`config.mk`:
```
export PLATFORM = ihp-sg13g2
export DESIGN_NAME = control_sequencer
export DESIGN_NICKNAME = d
export VERILOG_FILES = /design/src/rtl/sap1_pkg.sv /design/src/rtl/seq_decode.sv /design/src/rtl/control_sequencer.sv
export SDC_FILE = /design/constraint.sdc
export NUM_CORES = 1
export LEC_CHECK = 0
export CAP_MARGIN = 15
export CORE_AREA = 18 18 81 84
export DETAILED_ROUTE_END_ITERATION = 16
export DIE_AREA = 0 0 99 102
export DONT_BUFFER_PORTS = 1
export SLEW_MARGIN = 30
export SYNTH_ARGS = -nofsm -noshare
export SYNTH_HDL_FRONTEND = slang
export SYNTH_SLANG_ARGS = --single-unit
```
`constraint.sdc`:
```
create_clock -name clk -period 1.2 [get_ports clk]
set_input_delay 0.18 -clock clk [delete_from_list [all_inputs] [get_ports clk]]
set_output_delay 0.18 -clock clk [all_outputs]
set_load 0.01 [all_outputs]
```
`src/rtl/sap1_pkg.sv`:
```
// Shared definitions for the SAP-1 control sequencer: T-state encoding,
// opcode constants and the bundled control-strobe word.
package sap1_pkg;

   typedef enum logic [2:0] {
      ST_T1   = 3'd0,
      ST_T2   = 3'd1,
      ST_T3   = 3'd2,
      ST_T4   = 3'd3,
      ST_T5   = 3'd4,
      ST_T6   = 3'd5,
      ST_HALT = 3'd7
   } t_state_e;

   localparam logic [3:0] OPC_LDA = 4'b0000;
   localparam logic [3:0] OPC_ADD = 4'b0001;
   localparam logic [3:0] OPC_SUB = 4'b0010;
   localparam logic [3:0] OPC_JMP = 4'b0011;
   localparam logic [3:0] OPC_OUT = 4'b1110;
   localparam logic [3:0] OPC_HLT = 4'b1111;

   typedef struct packed {
      logic mar_load;
      logic mar_sel;
      logic pc_inc;
      logic pc_load;
      logic ram_rd;
      logic ir_load;
      logic acc_load;
      logic acc_src;
      logic b_load;
      logic alu_sub;
      logic out_load;
      logic halted;
   } ctrl_t;

   // Instructions that fetch an operand from RAM in T4/T5.
   function automatic logic is_mem_op(input logic [3:0] op);
      return (op == OPC_LDA) || (op == OPC_ADD) || (op == OPC_SUB);
   endfunction

endpackage

```
`src/rtl/seq_decode.sv`:
```
// Combinational decode of T-state and opcode into control strobes.
// Optional feature: define CTRL_JMP_EN to let JMP assert pc_load in T4.
module seq_decode
   import sap1_pkg::*;
(
   input  t_state_e    state,
   input  logic        run,
   input  logic [3:0]  opcode,
   output ctrl_t       ctrl
);

   always_comb begin
      ctrl = '0;
      unique case (state)
         ST_T1: begin
            ctrl.mar_load = run;
         end
         ST_T2: begin
            ctrl.pc_inc = 1'b1;
         end
         ST_T3: begin
            ctrl.ram_rd  = 1'b1;
            ctrl.ir_load = 1'b1;
         end
         ST_T4: begin
            ctrl.mar_load = is_mem_op(opcode);
            ctrl.mar_sel  = is_mem_op(opcode);
            ctrl.out_load = (opcode == OPC_OUT);
`ifdef CTRL_JMP_EN
            ctrl.pc_load  = (opcode == OPC_JMP);
`endif
         end
         ST_T5: begin
            ctrl.ram_rd   = is_mem_op(opcode);
            ctrl.acc_load = (opcode == OPC_LDA);
            ctrl.b_load   = (opcode == OPC_ADD) || (opcode == OPC_SUB);
         end
         ST_T6: begin
            // Accumulator takes the ALU result; acc_src only matters with acc_load.
            ctrl.acc_load = (opcode == OPC_ADD) || (opcode == OPC_SUB);
            ctrl.acc_src  = ctrl.acc_load;
            ctrl.alu_sub  = (opcode == OPC_SUB);
         end
         ST_HALT: begin
            ctrl.halted = 1'b1;
         end
         default: begin
            ctrl = '0;
         end
      endcase
   end

endmodule

```
`src/rtl/control_sequencer.sv`:
```
// SAP-1 control sequencer: six-T-state instruction cycle with a HALT trap.
// Strobe decode lives in seq_decode; CTRL_JMP_EN enables JMP's pc_load.
module control_sequencer
   import sap1_pkg::*;
#(
   parameter int OPC_W = 4
) (
   input  logic             clk,
   input  logic             rst,
   input  logic             run,
   input  logic [OPC_W-1:0] opcode,
   output logic             mar_load,
   output logic             mar_sel,
   output logic             pc_inc,
   output logic             pc_load,
   output logic             ram_rd,
   output logic             ir_load,
   output logic             acc_load,
   output logic             acc_src,
   output logic             b_load,
   output logic             alu_sub,
   output logic             out_load,
   output logic             halted,
   output logic [2:0]       t_state
);

   t_state_e state_q;
   t_state_e state_d;
   ctrl_t    ctrl;

   always_ff @(posedge clk) begin
      if (rst) begin
         state_q <= ST_T1;
      end else begin
         state_q <= state_d;
      end
   end

   // run only gates the T1 -> T2 step; once started an instruction completes.
   always_comb begin
      state_d = ST_T1;
      unique case (state_q)
         ST_T1:   state_d = run ? ST_T2 : ST_T1;
         ST_T2:   state_d = ST_T3;
         ST_T3:   state_d = ST_T4;
         ST_T4:   state_d = (opcode == OPC_HLT) ? ST_HALT : ST_T5;
         ST_T5:   state_d = ST_T6;
         ST_T6:   state_d = ST_T1;
         ST_HALT: state_d = ST_HALT;
         default: state_d = ST_T1;
      endcase
   end

   seq_decode u_decode (
      .state  (state_q),
      .run    (run),
      .opcode (opcode),
      .ctrl   (ctrl)
   );

   assign mar_load = ctrl.mar_load;
   assign mar_sel  = ctrl.mar_sel;
   assign pc_inc   = ctrl.pc_inc;
   assign pc_load  = ctrl.pc_load;
   assign ram_rd   = ctrl.ram_rd;
   assign ir_load  = ctrl.ir_load;
   assign acc_load = ctrl.acc_load;
   assign acc_src  = ctrl.acc_src;
   assign b_load   = ctrl.b_load;
   assign alu_sub  = ctrl.alu_sub;
   assign out_load = ctrl.out_load;
   assign halted   = ctrl.halted;
   assign t_state  = state_q;

endmodule

```
==> results of run 1 <==
-- layout make-up --
| cell class | instances | area (µm²) | share of cell area (%) |
|---|---|---|---|
| clock inverters | 1 | 5.44 | 0.877 |
| inverters | 2 | 10.9 | 1.75 |
| tie cells | 4 | 29.0 | 4.68 |
| flip-flops and latches | 3 | 147 | 23.7 |
| multi-input cells | 38 | 372 | 59.9 |
| repair buffers | 4 | 29.0 | 4.68 |
| clock buffers | 3 | 27.2 | 4.39 |
-- how the worst max path moves through the flow --
stage	slack [ns]	from	endpoint	cells after the start
after floorplan	0.37	t_state[2]	b_load	4
after global placement	0.31	t_state[1]	b_load	3
after detailed placement	0.30	t_state[2]	b_load	3
after CTS	0.15	t_state[2]	out_load	3
after global routing	0.08	t_state[1]	alu_sub	3
final	0.16	t_state[0]	acc_src	3
-- cells by family after synthesis --
logic type	synth area share (%)
flops	24.0
compound gates	13.0
buf+inv	13.0
other cells	2.37
simple gates	40.5
xor+xnor	7.10
-- where the power goes --
part           switching [mW]  internal (mW)  total (mW)
Combinational          0.0424         0.0316      0.0739
Sequential             0.0153          0.149       0.164
Clock                  0.0321         0.0512      0.0835
Total                  0.0898          0.232       0.322
-- metrics by stage --
stage          hold slack [ns]  setup WS (ns)  instances  area (µm²)
2_1_floorplan            0.233          0.365         51         628
3_3_place_gp             0.239          0.313         51         588
3_5_place_dp             0.238          0.305         51         588
4_1_cts                 0.0905          0.150         55         621
5_1_grt                 0.0778         0.0836         55         621
6_report                0.0948          0.159         55         621
-- critical path: cells and delay by family, from the launching register on --
family        cells  cell delay, ns
simple gates      2            0.29
flops             1            0.29
buf+inv           1            0.15
-- layout by cell type (no fill, tap or decap), drive strengths merged --
master	instances
a21oi	5
tiehi	3
nand2	5
nor2b	2
or2	1
xor2	1
a22oi	2
nor2	6
nand3	1
buf	7
and2	1
nor3	2
dfrbpq	3
tielo	1
nand3b	1
a21o	1
nand4	2
inv	3
or3	2
xnor2	2
and3	1
nand2b	3
-- metal layers --
| metal | global-route usage (%) | vias to the layer above | share of wire (%) |
|---|---|---|---|
| Metal1 | - | 173 | - |
| Metal2 | 5.78 | 139 | 54 |
| Metal3 | 3.79 | 0 | 46 |
| Metal4 | 0 | 0 | 0 |
| Metal5 | 0 | - | 0 |
==> results.ini, run 1 <==
[run_status]
outcome=completed

[worst_hold_path]
hold_start=rst
min_path_cells=1
hold-path-endpoint=t_state[2]
hp-class=input pin to flop

[routing]
firstDrtPassIters=2
viasPerCell=5.67
drc=0
drt_iter0_drc=47
dr_wl_metal3_um=707
avgRoutedWirePerCell_um=28.1
vias=312
metal4_length_um=0
routed_wl_um=1550
metal2_length_um=837
postRouteAntennaNets=0

[yosys]
ys_types=25
synth-seq-area-share_pct=24.0
synthCells=49
avgSynthCellArea_um2=12.5
yosysTopAreaCellShare_pct=24.0
synth_common_cells=6 x nor2_1, 5 x a21oi_1, 4 x nand2_1
synth-main-ff-cell=dfrbpq_1
ys_warn_count=1
yosys.area.top_type=dfrbpq_1
synth_area_leaders=dfrbpq_1 24%, buf_8 7.7%, a21oi_1 7.4%, nor2_1 7.1%, nand2_1 4.7%
syn-cell-area_um2=613
synth-seq-cells=3
synth_most_common_cell=nor2_1

[clock_tree]
clockRootBuffer=buf_2
clk_latency_ns=0.13
cts_sinks=3
numCtsBuffers=3
ctsHoldBuffers=0
cts_tree=built
cts_resized=0
path_clk_slew_ns=0.03
cts_setup_buffers=0
htree_num_levels=1
max-clock-path-buffers=2

[final_layout]
layout-drive-gt1-share_pct=9.09
fin_nets=63
fillers=313
syn_to_final_growth_pct=1.18
post-route-util_pct=15.5
num_antenna_cells=0
largest_reg_flops=3

[power_and_ir_drop]
total_leakage_power_nw=209
pwr_density_cell_mw_per_mm2=519
power_mw=0.322
ir_drop_v=0.00131

[timing]
fin_crit_ns=1.04
tightestPinTransition_ns=0.211
drv_fanout=0
worst_clock_skew_ns=0.00170
slew_headroom_pct=91.6
finalCritPeriodShare_pct=86.7
maxSlewViolCount=0
fmax_ghz=0.961
rsz0062_at_grt=false
setup_viol=0
tns_ns=0
hold_violations=0

[global_routing]
antenna_found_initial=0
grt-ovfl-total=0
gr-usage-all-layers_pct=2.35
grt_pass1_wl_um=2330
grt_start_max_net_pins=9
grt_pass1_vias=313

[critical_path]
worstRegToRegCells=4
r2r-start=t_state[2]
critPathMaxFanout=8
cp_cell_sequence=buf_1 -> nand3_1 -> nor2_1
crit_slowest_cell=dfrbpq_1
cp.arrival_ns=0.86
max_stage_delay_ns=0.29
worstPathRequired_ns=1.02
reg2reg_to=t_state[1]
worst-r2r-setup-slack_ns=0.33
cp-end-kind=output port
start_kind=flop
critical_path_class=flop to output port

[die]
die_w_um=99
die_h_um=102
die_area_mm2=0.0101
fp-row-count=17
ios=22
tapCellCount=0
coreArea_mm2=0.00401
start_util_pct=15.3

[place]
portBuffers=0
dp_hpwl_um=1360
gp_congestion=0.482

[flow_run]
cap_violations=0

Note: power is estimated with default switching activity, not from simulation.
==> run 2, diff against run 1 <==
--- a/config.mk
+++ b/config.mk
@@ -7,6 +7,7 @@
 export LEC_CHECK = 0
 export CAP_MARGIN = 15
 export CORE_AREA = 18 18 81 84
+export CTS_BUF_LIST = sg13g2_buf_4 sg13g2_buf_8
 export DETAILED_ROUTE_END_ITERATION = 16
 export DIE_AREA = 0 0 99 102
 export DONT_BUFFER_PORTS = 1
==> run 2 against run 1 <==
  * Sequential share of layout area shrank 0.61 points
  * First-iteration DRC count grew 19%
  * Worst setup slack lost 0.018 ns
  * Fmax shrank 1.7%
  * Clock power grew 53%
  * Combinational power is essentially flat
  * Clock skew shrank 0.00086 ns
  * Wire length grew 0.26%
  * Highest routed layer unchanged
==> results.ini, run 2 (synthesis gave the netlist of run 1 again) <==
[run_status]
outcome=completed

[place]
portBuffers=0  ; unchanged
dpl_cell_area_um2=588  ; unchanged
dp_hpwl_um=1360  ; unchanged
gp_congestion=0.482  ; unchanged

[final_layout]
layout_commonest_cell=nor2_1
final_cell_mix=6 x nor2_1, 5 x a21oi_1, 4 x nand2_1, 4 x buf_1
fin_area_um2=637  ; +2.6%
post-route-util_pct=15.9  ; +0.41 points
fillers=313  ; unchanged
syn_to_final_growth_pct=3.85
largest_reg_flops=3  ; unchanged
num_antenna_cells=0  ; unchanged
layout-drive-gt1-share_pct=9.09  ; unchanged
fin_nets=63  ; unchanged

[timing]
tns_ns=0  ; unchanged
hold_violations=0  ; unchanged
tightestPinTransition_ns=0.211  ; -0.000000477 ns
rsz0062_at_grt=false
fmax_ghz=0.944  ; -1.7%
finalCritPeriodShare_pct=88.2  ; +1.5 points
slew_headroom_pct=91.6  ; unchanged
fin_hold_ws_ns=0.0773  ; -0.0175 ns
setup_viol=0  ; unchanged
maxSlewViolCount=0  ; unchanged
drv_fanout=0  ; unchanged
fin_crit_ns=1.06  ; +0.0182 ns
worst_clock_skew_ns=0.000838  ; -0.000858 ns

[power_and_ir_drop]
ir_drop_v=0.00224  ; +72%
pwr_density_cell_mw_per_mm2=575  ; +11%
total_leakage_power_nw=209  ; -0.34%
power_mw=0.366  ; +14%

[global_routing]
gr-usage-all-layers_pct=2.33  ; -0.021 points
grt-ovfl-total=0  ; unchanged
grt_pass1_wl_um=2340  ; +0.34%
antenna_found_initial=0  ; unchanged
grt_pass1_vias=316  ; +0.96%
grt_start_max_net_pins=9  ; unchanged

[die]
coreArea_mm2=0.00401  ; unchanged
tapCellCount=0  ; unchanged
ios=22  ; unchanged
die_h_um=102  ; unchanged
fp-row-count=17  ; unchanged
die_area_mm2=0.0101  ; unchanged
start_util_pct=15.3  ; unchanged
die_w_um=99  ; unchanged

[routing]
viasPerCell=5.75  ; +1.3%
firstDrtPassIters=2  ; unchanged
drt_iter0_drc=56  ; +19%
vias=316  ; +1.3%
drc=0  ; unchanged
postRouteAntennaNets=0  ; unchanged
avgRoutedWirePerCell_um=28.2  ; +0.26%
routed_wl_um=1550  ; +0.26%

[critical_path]
cp.arrival_ns=0.88  ; +0.02 ns
max_stage_delay_ns=0.29  ; about the same
critPathLaunch=t_state[0]
cp_cell_sequence=buf_1 -> nand3_1 -> nor2_1
path_delay_family=simple AND/OR/NAND/NOR gates
critPathMaxFanout=8  ; unchanged
worstPathRequired_ns=1.02  ; about the same
cp-end-kind=output port
critical_path_class=flop to output port
crit_buf_inv=1  ; unchanged
start_kind=flop
r2r-start=t_state[2]
crit_slowest_cell=dfrbpq_1

[clock_tree]
clockRootBuffer=buf_4
cts_sinks=3  ; unchanged
max-clock-path-buffers=2  ; unchanged
path_clk_slew_ns=0.03  ; about the same
clk_latency_ns=0.15  ; +0.02 ns
numCtsBuffers=3  ; unchanged
htree_num_levels=1  ; unchanged
cts_resized=0  ; unchanged
cts_tree=built
ctsHoldBuffers=0  ; unchanged
cts_setup_buffers=0  ; unchanged

[flow_run]
cap_violations=0  ; unchanged

[worst_hold_path]
hp-class=input pin to flop
hold_start=rst

run 2: final cells by class:
class	instances	area, µm²	area share (%)
clock buffer	3	43.5	6.84
clock inverter	1	5.44	0.855
inverter	2	10.9	1.71
multi-input combinational	38	372	58.4
sequential	3	147	23.1
tie	4	29.0	4.56
timing repair buffer	4	29.0	4.56
run 2: worst register-to-register path, stage by stage, from the launching register on:
cell      delay [ns]
dfrbpq_1        0.21
buf_1           0.15
nand3b_1        0.14
or3_1           0.16
a21oi_1         0.08
run 2: metal layers:
layer	part of all wire [%]	track usage (%)	up-vias	wire length (µm)
Metal1	-	-	174	-
Metal2	54	5.83	142	842
Metal3	46	3.68	0	706
Metal4	0	0	0	0
Metal5	0	0	-	0
run 2: final timing paths:
path | to | slack, ns | cells past startpoint
max | acc_src | 0.14 | 3
min | t_state[2] | 0.08 | 1
max reg2reg | t_state[1] | 0.33 | 4
min reg2reg | t_state[2] | 0.44 | 2
run 2: power breakdown:
group	switching, mW	internal [mW]
clock network	0.0343	0.0931
registers	0.0154	0.149
logic	0.0425	0.0316
run 2: per-stage QoR:
step	std cells	worst slack, ns
2_1_floorplan	51	0.365
3_3_place_gp	51	0.313
3_5_place_dp	51	0.305
4_1_cts	55	0.135
5_1_grt	55	0.0760
6_report	55	0.141
